<file path="config.mk">
export PLATFORM = ihp-sg13g2
export DESIGN_NAME = mc_control
export DESIGN_NICKNAME = d
export VERILOG_FILES = /design/src/rtl/mc_defs_pkg.sv /design/src/rtl/mc_alu_dec.sv /design/src/rtl/mc_control.sv
export SDC_FILE = /design/constraint.sdc
export NUM_CORES = 1
export LEC_CHECK = 0
export BUFFER_PORTS_ARGS = -buffer_cell sg13g2_buf_2
export CAP_MARGIN = 20
export CORE_MARGIN = 20
export CORE_UTILIZATION = 50
export CTS_CLUSTER_SIZE = 5
export DETAILED_ROUTE_END_ITERATION = 6
export MAX_ROUTING_LAYER = Metal4
export PLACE_DENSITY = 0.85
export SLEW_MARGIN = 10
export SYNTH_ARGS = -nofsm -noshare
export SYNTH_HDL_FRONTEND = slang
export SYNTH_SLANG_ARGS = --single-unit
</file>
<file path="constraint.sdc">
create_clock -name clk -period 2.2 [get_ports clk]
set_input_delay 0.33 -clock clk [delete_from_list [all_inputs] [get_ports clk]]
set_output_delay 0.33 -clock clk [all_outputs]
set_load 0.005 [all_outputs]
</file>
<file path="src/rtl/mc_defs_pkg.sv">
// Shared definitions for the multi-cycle controller: state encodings, ALU codes,
// opcode/funct values and datapath mux select values.
package mc_defs;

    typedef enum logic [3:0] {
        StFetch   = 4'd0,
        StDecode  = 4'd1,
        StMemAddr = 4'd2,
        StMemRd   = 4'd3,
        StMemWb   = 4'd4,
        StMemWr   = 4'd5,
        StExecR   = 4'd6,
        StRWb     = 4'd7,
        StExecI   = 4'd8,
        StIWb     = 4'd9,
        StBranch  = 4'd10,
        StJump    = 4'd11,
        StHalt    = 4'd12
    } state_e;

    localparam logic [2:0] ALU_ADD = 3'b000;
    localparam logic [2:0] ALU_SUB = 3'b001;
    localparam logic [2:0] ALU_OR  = 3'b010;
    localparam logic [2:0] ALU_SLL = 3'b011;

    localparam logic [5:0] OP_RTYPE = 6'b000000;
    localparam logic [5:0] OP_J     = 6'b000010;
    localparam logic [5:0] OP_BEQ   = 6'b000100;
    localparam logic [5:0] OP_BNE   = 6'b000101;
    localparam logic [5:0] OP_ADDIU = 6'b001001;
    localparam logic [5:0] OP_ORI   = 6'b001101;
    localparam logic [5:0] OP_LW    = 6'b100011;
    localparam logic [5:0] OP_SW    = 6'b101011;

    localparam logic [5:0] FN_SLL  = 6'b000000;
    localparam logic [5:0] FN_ADDU = 6'b100001;
    localparam logic [5:0] FN_SUBU = 6'b100011;
    localparam logic [5:0] FN_OR   = 6'b100101;

    localparam logic [1:0] SRCA_PC    = 2'b00;
    localparam logic [1:0] SRCA_REG   = 2'b01;
    localparam logic [1:0] SRCA_SHAMT = 2'b10;

    localparam logic [1:0] SRCB_REG     = 2'b00;
    localparam logic [1:0] SRCB_FOUR    = 2'b01;
    localparam logic [1:0] SRCB_IMM     = 2'b10;
    localparam logic [1:0] SRCB_IMM_SH2 = 2'b11;

    localparam logic [1:0] PCSRC_ALU    = 2'b00;
    localparam logic [1:0] PCSRC_ALUOUT = 2'b01;
    localparam logic [1:0] PCSRC_JUMP   = 2'b10;

endpackage

</file>
<file path="src/rtl/mc_alu_dec.sv">
// ALU operation decode: R-type code from funct, I-type code from op.
module mc_alu_dec
    import mc_defs::*;
(
    input  logic [5:0] op,
    input  logic [5:0] funct,
    output logic [2:0] r_aluc,
    output logic [2:0] i_aluc
);

    always_comb begin
        r_aluc = ALU_ADD;
        case (funct)
            FN_SUBU: r_aluc = ALU_SUB;
            FN_OR:   r_aluc = ALU_OR;
            FN_SLL:  r_aluc = ALU_SLL;
            default: r_aluc = ALU_ADD;
        endcase
    end

    assign i_aluc = (op == OP_ORI) ? ALU_OR : ALU_ADD;

endmodule

</file>
<file path="src/rtl/mc_control.sv">
// Multi-cycle MIPS-subset control FSM: sequences fetch/decode/execute/memory/writeback,
// drives datapath selects and enables, and counts retired instructions.
module mc_control
    import mc_defs::*;
#(
    parameter int unsigned CNT_W = 32
) (
    input  logic             clk,
    input  logic             rst,
    input  logic [5:0]       op,
    input  logic [5:0]       funct,
    input  logic             zero,
    output logic [2:0]       aluc,
    output logic [1:0]       alu_src_a,
    output logic [1:0]       alu_src_b,
    output logic             ext_op,
    output logic [1:0]       pc_source,
    output logic             pc_en,
    output logic             iord,
    output logic             mem_read,
    output logic             mem_write,
    output logic             ir_write,
    output logic             reg_dst,
    output logic             mem_to_reg,
    output logic             reg_write,
    output logic             halted,
    output logic [CNT_W-1:0] retired,
    output logic [3:0]       state_dbg
);

    state_e           state_q, state_d;
    logic [CNT_W-1:0] retired_q;
    logic             retire;
    logic [2:0]       r_aluc, i_aluc;
    logic             r_funct_ok;

    mc_alu_dec u_alu_dec (
        .op     (op),
        .funct  (funct),
        .r_aluc (r_aluc),
        .i_aluc (i_aluc)
    );

    assign r_funct_ok = (funct == FN_ADDU) || (funct == FN_SUBU) ||
                        (funct == FN_OR)   || (funct == FN_SLL);

    always_ff @(posedge clk or posedge rst) begin
        if (rst) begin
            state_q   <= StFetch;
            retired_q <= '0;
        end else begin
            state_q <= state_d;
            if (retire) begin
                retired_q <= retired_q + CNT_W'(1);
            end
        end
    end

    always_comb begin
        state_d    = state_q;
        retire     = 1'b0;
        aluc       = ALU_ADD;
        alu_src_a  = SRCA_PC;
        alu_src_b  = SRCB_REG;
        ext_op     = 1'b0;
        pc_source  = PCSRC_ALU;
        pc_en      = 1'b0;
        iord       = 1'b0;
        mem_read   = 1'b0;
        mem_write  = 1'b0;
        ir_write   = 1'b0;
        reg_dst    = 1'b0;
        mem_to_reg = 1'b0;
        reg_write  = 1'b0;
        halted     = 1'b0;

        case (state_q)
            StFetch: begin
                mem_read  = 1'b1;
                ir_write  = 1'b1;
                alu_src_b = SRCB_FOUR;
                pc_en     = 1'b1;
                state_d   = StDecode;
            end
            StDecode: begin
                // Branch target is computed speculatively and parked in ALUOut.
                alu_src_b = SRCB_IMM_SH2;
                ext_op    = 1'b1;
                case (op)
                    OP_LW, OP_SW:     state_d = StMemAddr;
                    OP_RTYPE:         state_d = r_funct_ok ? StExecR : StHalt;
                    OP_ADDIU, OP_ORI: state_d = StExecI;
                    OP_BEQ, OP_BNE:   state_d = StBranch;
                    OP_J:             state_d = StJump;
                    default:          state_d = StHalt;
                endcase
            end
            StMemAddr: begin
                alu_src_a = SRCA_REG;
                alu_src_b = SRCB_IMM;
                ext_op    = 1'b1;
                state_d   = (op == OP_SW) ? StMemWr : StMemRd;
            end
            StMemRd: begin
                mem_read = 1'b1;
                iord     = 1'b1;
                state_d  = StMemWb;
            end
            StMemWb: begin
                reg_write  = 1'b1;
                mem_to_reg = 1'b1;
                retire     = 1'b1;
                state_d    = StFetch;
            end
            StMemWr: begin
                mem_write = 1'b1;
                iord      = 1'b1;
                retire    = 1'b1;
                state_d   = StFetch;
            end
            StExecR: begin
                aluc      = r_aluc;
                alu_src_a = (funct == FN_SLL) ? SRCA_SHAMT : SRCA_REG;
                state_d   = StRWb;
            end
            StRWb: begin
                reg_write = 1'b1;
                reg_dst   = 1'b1;
                retire    = 1'b1;
                state_d   = StFetch;
            end
            StExecI: begin
                aluc      = i_aluc;
                alu_src_a = SRCA_REG;
                alu_src_b = SRCB_IMM;
                ext_op    = (op != OP_ORI);
                state_d   = StIWb;
            end
            StIWb: begin
                reg_write = 1'b1;
                retire    = 1'b1;
                state_d   = StFetch;
            end
            StBranch: begin
                aluc      = ALU_SUB;
                alu_src_a = SRCA_REG;
                pc_source = PCSRC_ALUOUT;
                pc_en     = (op == OP_BNE) ? ~zero : zero;
                retire    = 1'b1;
                state_d   = StFetch;
            end
            StJump: begin
                pc_source = PCSRC_JUMP;
                pc_en     = 1'b1;
                retire    = 1'b1;
                state_d   = StFetch;
            end
            StHalt: begin
                halted  = 1'b1;
                state_d = StHalt;
            end
            default: begin
                state_d = StHalt;
            end
        endcase

        // Reset holds state at FETCH, whose outputs are active; mask everything here.
        if (rst) begin
            aluc       = ALU_ADD;
            alu_src_a  = SRCA_PC;
            alu_src_b  = SRCB_REG;
            ext_op     = 1'b0;
            pc_source  = PCSRC_ALU;
            pc_en      = 1'b0;
            iord       = 1'b0;
            mem_read   = 1'b0;
            mem_write  = 1'b0;
            ir_write   = 1'b0;
            reg_dst    = 1'b0;
            mem_to_reg = 1'b0;
            reg_write  = 1'b0;
            halted     = 1'b0;
        end
    end

    assign retired   = retired_q;
    assign state_dbg = state_q;

endmodule

</file>
## Word-level counts from Yosys, hierarchy flattened

Cells that the tools add are included.

| cells by class | value |
|---|---|
| $add $sub $neg | 1 |
| equality and inequality tests | 23 |
| multiplexer cells | 37 |
| bitwise logic cells | 1 |
| reductions and logical operators | 17 |

Operators with widths:

| cell | number |
|---|---|
| 32-bit by 1-bit adder with 32-bit output (second input constant) | 1 |
| 6-bit == test (second input constant) | 5 |
| 4-bit one-hot mux with 7 select lines | 1 |
| 4-bit == test (second input constant) | 5 |
| 1-bit two-way mux | 20 |
| 4-bit one-hot mux with 5 select lines | 1 |
| 4-bit by 3-bit == test with 1-bit output (second input constant) | 4 |
| 2-bit OR reduction | 8 |
| 6-bit by 3-bit == test with 1-bit output (second input constant) | 2 |
| 6-bit by 4-bit == test with 1-bit output (second input constant) | 2 |
| 6-bit logical NOT | 2 |
| 2-bit one-hot mux with 3 select lines | 2 |
| 2-bit two-way mux | 5 |
| 3-bit one-hot mux with 3 select lines | 1 |
| 4-bit by 2-bit == test with 1-bit output (second input constant) | 2 |
| 2-bit one-hot mux with 2 select lines | 2 |
| 6-bit by 2-bit == test with 1-bit output (second input constant) | 1 |
| 3-bit two-way mux | 2 |
| 6-bit by 4-bit != test with 1-bit output (second input constant) | 1 |
| 3-bit OR reduction | 2 |
| 6-bit OR reduction | 1 |
| 4-bit by 1-bit == test with 1-bit output (second input constant) | 1 |
| 4-bit logical NOT | 1 |
| 4-bit two-way mux | 1 |
| 3 further kinds | 6 |

| word-level totals | value |
|---|---|
| register bits after elaboration | 36 |
| output and inout bits | 55 |
| logic and storage cells | 81 |

## Depth between registers and ports, before layout

Gate-level depths: netlist of run 1.

| depth | value |
|---|---|
| word-level depth | 7 |
| mapped depth | 8 |
| mapped depth without buffers | 5 |

## Modules after synthesis

Synthesis of run 1 repeated with hierarchy kept, for this count alone.

| second synthesis, totals | value |
|---|---|
| cells, all modules | 237 |
| area total of the unflattened synthesis | 3822.8 um^2 |

Modules (own cells, without submodules):

| module | times used | cells an instance | area each (um^2) |
|---|---|---|---|
| mc_control | 1 | 222 | 3668.6 |
| mc_alu_dec | 1 | 15 | 154.2 |

## Least setup slack after synthesis of run 1

OpenSTA, ideal clock, no wires.

| timing | value |
|---|---|
| path type | input to output |
| start point | input rst |
| end point | output aluc[1] |
| data arrival time | 1.461 ns |
| required time | 1.870 ns |
| setup slack | 0.409 ns |
| cell stages on the path | 5 |
| path buffers | 0 |
| cell sequence | inv_1 nand2b_1 nor4_1 a21oi_1 nor2_1 |

| on the way | value |
|---|---|
| longest elaborated chain between the ends | 1 |

Ends and longest elaborated chain:

| item | RTL line | RTL |
|---|---|---|
| from (decl) | mc_control.sv:9 | `input logic rst,` |
| 3-bit two-way mux | mc_control.sv:168 | `if (rst) begin` |
| to (decl) | mc_control.sv:13 | `output logic [2:0] aluc,` |

No other way between the ends.

## Worst setup path in the final report of run 1

| timing | value |
|---|---|
| start point | register state_q[1], in the netlist state_dbg[1] |
| end point | output ext_op |

| on the way | value |
|---|---|
| longest elaborated chain between the ends | 4 |
| elaborated cells between the ends (all ways) | 6 |
| classes of those cells | eq/ne: 3; mux: 2; reduce/logical: 1 |

Ends and longest elaborated chain:

| item | RTL line | RTL |
|---|---|---|
| from (decl) | mc_control.sv:31 | `state_e state_q, state_d;` |
| from (signal assigned) | mc_control.sv:49 | `state_q <= StFetch;` |
| from (signal assigned) | mc_control.sv:52 | `state_q <= state_d;` |
| 4-bit by 1-bit == test with 1-bit output / 4-bit by 2-bit == test with 1-bit output (equally long branches) | mc_control.sv:77 | `case (state_q)` |
| 2-bit OR reduction (no source line) | -- |  |
| 1-bit one-hot mux with 2 select lines * | mc_control.sv:77 |  |
| 1-bit two-way mux * | mc_control.sv:168 |  |
| to (decl) | mc_control.sv:16 | `output logic ext_op,` |

Every way passes the cells marked *; elsewhere a longest branch is shown, timed or not.

==> results.toml, run 1 <==
[outcome]
outcome = "completed"

[setup_path]
worstRegToRegCells = 6
cp-start-kind = "flop"
r2r_setup_slack_ps = 620
critPathRequiredTime_ps = 1870
critPathKind = "flop to primary output"
cp_common_cell = "buf_1"
timing.rr.start = "retired[4]"
cp-end-kind = "primary output"
critical_path.max_stage_delay_ps = 210
path_max_fanout = 8
timing.rr.end = "retired[29]"
crit_chain = "buf_1, buf_1, nor2_1, nand2_1, nand2b_1, a21oi_1, buf_2"
arrival_ps = 1310
cp_slowest_cell = "nor2_1"

[routing]
ant_nets = 0
via_per_inst = 6.00
routed-via-count = 1884
drt_iter0_markers = 100
drt-pass1-iter-count = 4
drc = 0
routedWlPerCell_um = 24.7
drt_wl_total_mm = 7.77

[layout]
insertedDiodeCount = 0
area_growth_pct = 20.4
final_common_cell = "buf_2"
drive_gt1_share_pct = 25.2
nNetsFinal = 327
final_cell_mix = "68 x buf_2, 36 x dfrbpq_1, 32 x xnor2_1"
stdcell_area_um2 = 4530
finalNonFillerCells = 314

[clocking]
h-tree-depth = 3
postCtsSetupBuffers = 0
root_buffer = "buf_4"
cts_tree = "built"
cts_hold_buf = 0
cts_buffers = 9
clock_sinks = 36
clock_path_buffers = 2
clkSlewWorstSetupHoldPaths_ps = 40
insertion_delay_ps = 220
cts_resized = 0

[sta]
rsz0062_at_grt = "no"
slew_violations = 0
drv_fanout = 0
min_period_ps = 1640
clock_skew_ps = 5.26
finalCritPeriodShare_pct = 74.7
setup_viol = 0
finalSetupTns_ps = 0
setup_slack_ps = 557
fin_hold_ws_ps = 290
finalHoldViolCount = 0
timing.fmax_mhz = 608
slew-limit-headroom_pct = 90.2
worst_pin_slew_ps = 246

[global_route]
grt_usage_pct = 9.71
grt_overflow = 0
antenna_found_initial = 0
grt_pass1_vias = 1935
grt_max_degree = 9
grt_first_pass_wirelength_mm = 12.5

[synth]
synth_cell_types = 31
synth_top_flop_cell = "dfrbpq_1"
synthCells = 227
ys_ff_latch = 36
syn_area_um2 = 3760
synth.yosys.seq_area_share_pct = 46.9
syn_area_per_cell_um2 = 16.6
ys.warnings.count = 1
synth_fp_nets = 242

[floorplan]
taps = 0
coreArea_um2 = 7190
die_area_um2 = 16100
rows = 22
die_w_um = 127
initial_utilization_pct = 52.4
dieHeight_um = 127
num_io_pins = 70

[placed_design]
io_buffer_count = 68
gp_congestion = 0.690
dp_slack_ps = 716
dp_cells = 301
hpwlAfterDp_mm = 6.04
placed_cell_area_um2 = 4380

[power]
p_per_area_nw_per_um2 = 269
ir_drop_uv = 4080
leakage_uw = 0.191

[run]
max-cap-violations = 0

[worst_hold_path]
hold_class = "flop to flop"
whs_path_depth = 1
whs_endpoint = "retired[22]"
hold_path_startpoint = "retired[22]"
## flip-flops by register name, indices dropped and copies added, names as in the netlist
register,count
state_dbg,4
retired,32
## layout make-up
cell class	instances	area, µm²
multi-input combinational	171	1820
clock inverter	4	21.8
sequential	36	1760
fill	368	2650
timing repair buffer	85	740
inverter	8	45.4
clock buffer	9	131
tie	1	7.26
## how the worst max path moves through the flow
stage	startpoint	to	slack (ps)	cells past startpoint
finish	state_dbg[1]	ext_op	560	7
floorplan	rst	aluc[1]	410	5
CTS	state_dbg[1]	ext_op	560	7
global route	state_dbg[1]	ext_op	390	7
global placement	state_dbg[3]	retired[27]	750	6
detailed placement	retired[3]	retired[30]	720	6
## metal layers
metal / vias up / global-route usage (%) / routed length [µm]
Metal1: 996 / - / -
Metal2: 853 / 18.3 / 4120
Metal5: - / - / 0
Metal3: 35 / 10.6 / 3460
Metal4: 0 / 0 / 193
## cells in the mapped netlist (3+ instances only)
library cell  count  area share, %
nand2b_1          4           0.96
nand4_1          11            3.2
nand2_1          21            4.1
xnor2_1          32             12
and2_1            6            1.4
nor4_1           12            3.5
dfrbpq_1         36             47
and3_1            3            1.0
inv_1             7            1.0
and4_1            8            3.1
nor3_1            5            1.2
buf_1             5           0.96
o21ai_1          11            2.7
nand3_1          18            4.3
buf_2             3           0.72
nor2_1           10            1.9
a21oi_1          10            2.4
or2_1             5            1.2
xor2_1            3            1.2
## through the flow
stage | total power, µW | utilization [%]
2_1_floorplan | 905 | -
3_3_place_gp | 925 | 60.9
3_5_place_dp | 926 | 60.9
4_1_cts | 1220 | 63.1
5_1_grt | 1250 | 63.1
6_report | 1220 | 63.1
## critical path, delay by kind of cell, from the launching register on
family	cells	cell delay [ps]
simple gates	3	420
compound gates	1	90
flops	1	190
buf+inv	3	420
## cell families (layout without fill, tap and decap cells)
kind of cell	Yosys count	count (layout)	share of synthesized area, %
AND/OR/NAND/NOR	111	111	28.5
flip-flops	36	36	46.9
XOR/XNOR	35	35	13.5
AO/OA/AOI/OAI	25	25	6.41
buffers and inverters	19	106	4.53
other	1	1	0.193
## power by group
| part | total, µW | switching, µW | internal (µW) |
|---|---|---|---|
| clock network | 305 | 149 | 155 |
| registers | 877 | 0 | 877 |
| logic | 38.5 | 24.8 | 13.6 |
No activity file was read; power rests on OpenSTA's default activity.
==> inputs of run 2 (changes only) <==
Settings changed: ABC_AREA set to 1, PLACE_DENSITY 0.85 to 0.86.
Clock period 2.2 ns to 1.52 ns, I/O delays scaled along.
==> run 2 against run 1 <==
Compared with the run above: sequential power is 45% higher; critical path type unchanged; largest cell class is now registers; hold slack got worse by 29 ps; highest routed layer unchanged; sequential share of layout area is 0.83 points higher; cell area down 2.1%; total power increased by 44%.
==> results.toml, run 2 <==
[clocking]
cts_tree = "built"
root_buffer = "buf_4"
insertion_delay_ps = 220
clock_path_buffers = 2
cts_hold_buf = 0
clkSlewWorstSetupHoldPaths_ps = 40
h-tree-depth = 3
cts_buffers = 9
postCtsSetupBuffers = 0
clock_sinks = 36

[synth]
syn_area_um2 = 3620
yosys-top-cells-area = "dfrbpq_1 49%, nor2_1 7.4%, nand2_1 6.2%"
synth_top_flop_cell = "dfrbpq_1"
synth_top_area_cell = "dfrbpq_1"
yosysMostFrequentCell = "nor2_1"
ys_ff_latch = 36
synthCells = 248
syn_area_per_cell_um2 = 14.6
synth_fp_nets = 263
synth_cell_types = 27
synth.yosys.seq_area_share_pct = 48.7
synth_commonest_cells = "37 x nor2_1, 36 x dfrbpq_1, 33 x inv_1, 31 x nand2_1, 16 x a21oi_1"
ys.warnings.count = 1
synth.top_cell.area_share_pct = 48.7

[sta]
worst_pin_slew_ps = 300
finalCritPeriodShare_pct = 93.4
slew_violations = 0
timing.fmax_mhz = 704
slew-limit-headroom_pct = 88.0
finalHoldViolCount = 0
fin_hold_ws_ps = 261
clock_skew_ps = 6.68
min_period_ps = 1420
finalSetupTns_ps = 0
setup_viol = 0
drv_fanout = 0
rsz0062_at_grt = "no"

[setup_path]
cp-start-kind = "flop"
critPathKind = "flop to primary output"
arrival_ps = 1190
critPathRequiredTime_ps = 1290
cp-end-kind = "primary output"
path_max_fanout = 6

[floorplan]
die_w_um = 125
die_area_um2 = 15700
num_io_pins = 70
rows = 21
coreArea_um2 = 6710
dieHeight_um = 125
taps = 0
initial_utilization_pct = 54.0

[routing]
dr_wl_metal3_mm = 3.06
drt-pass1-iter-count = 4
wl_metal2_mm = 4.07
drc = 0
ant_nets = 0
via_per_inst = 5.21
routed-via-count = 1740
drt_wl_total_mm = 7.15
drt_iter0_markers = 101
metal4_wirelength_um = 22
routedWlPerCell_um = 21.4

[layout]
nNetsFinal = 347
drive_gt1_share_pct = 29.3
stdcell_area_um2 = 4440
final_common_cell = "buf_2"
area_growth_pct = 22.5
final_cell_mix = "68 x buf_2, 36 x inv_1, 36 x nor2_1, 36 x dfrbpq_1, 30 x nand2_1"
nFillCells = 352
largest_reg_flops = 32
insertedDiodeCount = 0

[outcome]
outcome = "completed"

[power]
p_per_area_nw_per_um2 = 395
power.internal_uw = 1510
ir_drop_uv = 3910
seqPwrFrac_pct = 72.4
clkPwrFrac_pct = 25.1
switchingPower_uw = 243
power.share.switching_pct = 13.9
leakage_uw = 0.163
combPwrFrac_pct = 2.5

[placed_design]
gp_congestion = 0.634
hpwlAfterDp_mm = 5.93
io_buffer_count = 68
placed_cell_area_um2 = 4280

[global_route]
grt_max_degree = 9
grt_usage_pct = 9.02
grt_pass1_vias = 1866
grt_first_pass_wirelength_mm = 11.4
antenna_found_initial = 0
grt_overflow = 0

[run]
max-cap-violations = 0

[worst_hold_path]
hold_class = "primary input to asynchronous set/reset pin"
==> run 2: power by group through the flow <==
stage / Combinational (µW) / Sequential [µW] / Clock [µW]
after floorplan: 19.8 / 1290 / 0
after global placement: 41.4 / 1290 / 0
after detailed placement: 42.8 / 1290 / 0
after CTS: 42.9 / 1270 / 446
after global routing: 48.1 / 1270 / 484
final: 43.1 / 1270 / 441
==> run 2: metal layers <==
layer	GRT usage, %	part of all wire, %
Metal2	16.3	57
Metal5	-	0
Metal3	10.3	43
Metal4	0	0.31
==> run 2: stage by stage <==
stage	utilization, %	cells	total power [µW]	setup slack (ps)
finish	66.2	334	1750	100
CTS	66.0	334	1760	52.2
global route	66.2	334	1800	3.12
floorplan	-	248	1300	255
global placement	63.8	321	1330	267
detailed placement	63.8	321	1330	209
==> run 2: cell families (layout without fill, tap and decap cells) <==
family | after synthesis | after routing | synth area share, %
flops | 36 | 36 | 48.7
simple gates | 129 | 129 | 30.7
xor+xnor | 20 | 20 | 8.02
buf+inv | 36 | 122 | 5.76
other cells | 1 | 1 | 0.200
compound gates | 26 | 26 | 6.66
==> run 2: final timing paths <==
kind / slack, ps / startpoint / endpoint / cells after the start
worst max-delay path: 100 / state_dbg[3] / pc_en / 7
max in group asynchronous: 750 / rst / retired[28] / 4
worst min-delay path: 260 / rst / state_dbg[1] / 2
worst min register to register: 280 / retired[31] / retired[31] / 1
worst max register to register: 200 / retired[0] / retired[23] / 8
min in group clk: 270 / op[5] / state_dbg[0] / 4
==> run 2: cell type report <==
| class | instances | area (µm²) | share of cell area (%) |
|---|---|---|---|
| Sequential cell | 36 | 1760 | 39.8 |
| Multi-Input combinational cell | 175 | 1650 | 37.2 |
| Timing Repair Buffer | 74 | 660 | 14.9 |
| Inverter | 35 | 203 | 4.58 |
| Clock buffer | 9 | 131 | 2.94 |
| Clock inverter | 4 | 21.8 | 0.491 |
| Tie cell | 1 | 7.26 | 0.164 |
==> run 2: critical path: stages (launching register included) <==
cell and delay, ps:
dfrbpq_1 270, inv_4 50, nor2_2 120, nand2_1 100
nor2_1 150, nand2_1 90, o21ai_1 90, buf_2 100
==> run 2: repair_timing <==
item | in CTS | in global routing
setup endpoints to repair | 0 | 3
gates resized for setup | 0 | 2
endpoints found under the hold margin | 0 | 0
==> inputs of run 3 (changes only) <==
Settings changed: SETUP_SLACK_MARGIN set to 0.2.
==> run 3 against run 2 <==
Compared with the run above: sequential cell count stayed put; largest cell class unchanged; combinational power about the same; hold slack got worse by 1.3 ps; register-to-register slack improved by 60 ps; final cell count rose by 6.9%; critical endpoint is now ext_op.
==> results.toml, run 3 (synthesis gave the netlist of run 2 again) <==
[layout]
nNetsFinal = 370
ff_latch_area_um2 = 1780
final_common_cell = "buf_2"
nFillCells = 328
final_cell_mix = "68 x buf_2, 33 x inv_1, 32 x nor2_1"
multi_input_area_um2 = 1680
largest_reg_flops = 32
insertedDiodeCount = 0
final_core_util_pct = 69.4
area_growth_pct = 28.6
drive_gt1_share_pct = 32.8
finalNonFillerCells = 357

[floorplan]
die_area_um2 = 15700
num_io_pins = 70
dieHeight_um = 125
rows = 21
taps = 0
coreArea_um2 = 6710
die_w_um = 125
initial_utilization_pct = 54.0

[placed_design]
io_buffer_count = 68
gp_congestion = 0.634
dp_cells = 321
hpwlAfterDp_mm = 5.93

[worst_hold_path]
hold_class = "primary input to flop"

[routing]
drt-pass1-iter-count = 4
ant_nets = 0
drt_wl_total_mm = 7.69
routedWlPerCell_um = 21.5
via_per_inst = 5.31
drt_iter0_markers = 148
drc = 0
routed-via-count = 1895

[global_route]
grt_overflow = 0
grt_usage_pct = 9.06
grt_max_degree = 9
grt_first_pass_wirelength_mm = 11.5
grt_pass1_vias = 1870
antenna_found_initial = 0

[clocking]
clock_sinks = 36
insertion_delay_ps = 220
cts_hold_buf = 0
root_buffer = "buf_4"
h-tree-depth = 3
clkSlewWorstSetupHoldPaths_ps = 40
cts_buffers = 9
clock_path_buffers = 2
cts_tree = "built"

[power]
ir_drop_uv = 2570
p_per_area_nw_per_um2 = 377
leakage_uw = 0.155

[setup_path]
critPathKind = "flop to primary output"
cp-end-kind = "primary output"
arrival_ps = 1090
r2r_setup_slack_ps = 260
critPathRequiredTime_ps = 1290
cp-start-kind = "flop"
path_max_fanout = 5

[sta]
worst_pin_slew_ps = 294
finalSetupTns_ps = 0
timing.fmax_mhz = 761
finalHoldViolCount = 0
drv_fanout = 0
slew_violations = 0
slew-limit-headroom_pct = 88.3
min_period_ps = 1310
rsz0062_at_grt = "yes"
clock_skew_ps = 5.28
setup_viol = 0
finalCritPeriodShare_pct = 86.4

[outcome]
outcome = "completed"

[run]
max-cap-violations = 0
==> run 3: cell count changes in the layout (fill, tap and decap cells not counted), moves of 2 or more <==
| cell | before | now |
|---|---|---|
| nand2_1 | 30 | 28 |
| inv_1 | 36 | 33 |
| buf_1 | 6 | 29 |
| inv_2 | 1 | 4 |
| dfrbpq_1 | 36 | 28 |
| nor2_2 | 6 | 10 |
| dfrbpq_2 | 0 | 8 |
| nor2_1 | 36 | 32 |
| nand2_2 | 8 | 10 |
==> run 3: area by class of cell <==
type / count / area share (%)
clock inverter: 4 / 0.468
multi-input combinational: 175 / 36.1
sequential: 36 / 38.2
clock buffer: 9 / 2.81
tie: 1 / 0.156
inverter: 35 / 4.48
timing repair buffer: 97 / 17.8
==> run 3: through the flow <==
stage / power, µW / worst slack [ps] / hold WS [ps] / cell area (µm²)
2_1_floorplan: 1300 / 255 / 268 / 3620
3_3_place_gp: 1330 / 267 / 271 / 4280
3_5_place_dp: 1330 / 209 / 275 / 4280
4_1_cts: 1760 / 202 / 253 / 4460
5_1_grt: 1800 / 128 / 276 / 4660
6_report: 1750 / 207 / 260 / 4660
==> run 3: worst max-delay path: stages, from the launching register on <==
cell,delay [ps]
dfrbpq_2,230
inv_4,40
nor2_2,130
buf_1,100
nand3_1,130
o21ai_1,120
buf_2,110
==> run 3: repair_timing <==
| action | 4_1_cts | 5_1_grt |
|---|---|---|
| hold endpoints to repair | 0 | 0 |
| setup endpoints to repair | 6 | 23 |
| setup buffers | 1 | 22 |
| pin swaps | 1 | 12 |
| gates resized for setup | 8 | 13 |
==> run 3: final timing paths <==
| path | cells after the start | start | endpoint |
|---|---|---|---|
| setup reg to reg | 8 | retired[15] | retired[31] |
| hold / removal | 4 | op[5] | state_dbg[0] |
| setup / recovery | 6 | state_dbg[3] | ext_op |
| hold reg to reg | 1 | retired[31] | retired[31] |
| max in group asynchronous | 4 | rst | retired[4] |
| min in group asynchronous | 2 | rst | state_dbg[1] |
==> run 3: power breakdown <==
group	internal (µW)	switching [µW]	total, µW
sequential	1270	0	1270
clock	224	215	439
combinational	16.0	27.4	43.4
total	1510	242	1750
==> run 3: metal layers <==
layer / routed length (µm) / track usage, %
Metal2: 4350 / 16.4
Metal4: 138 / 0
Metal5: 0 / -
Metal3: 3210 / 10.3
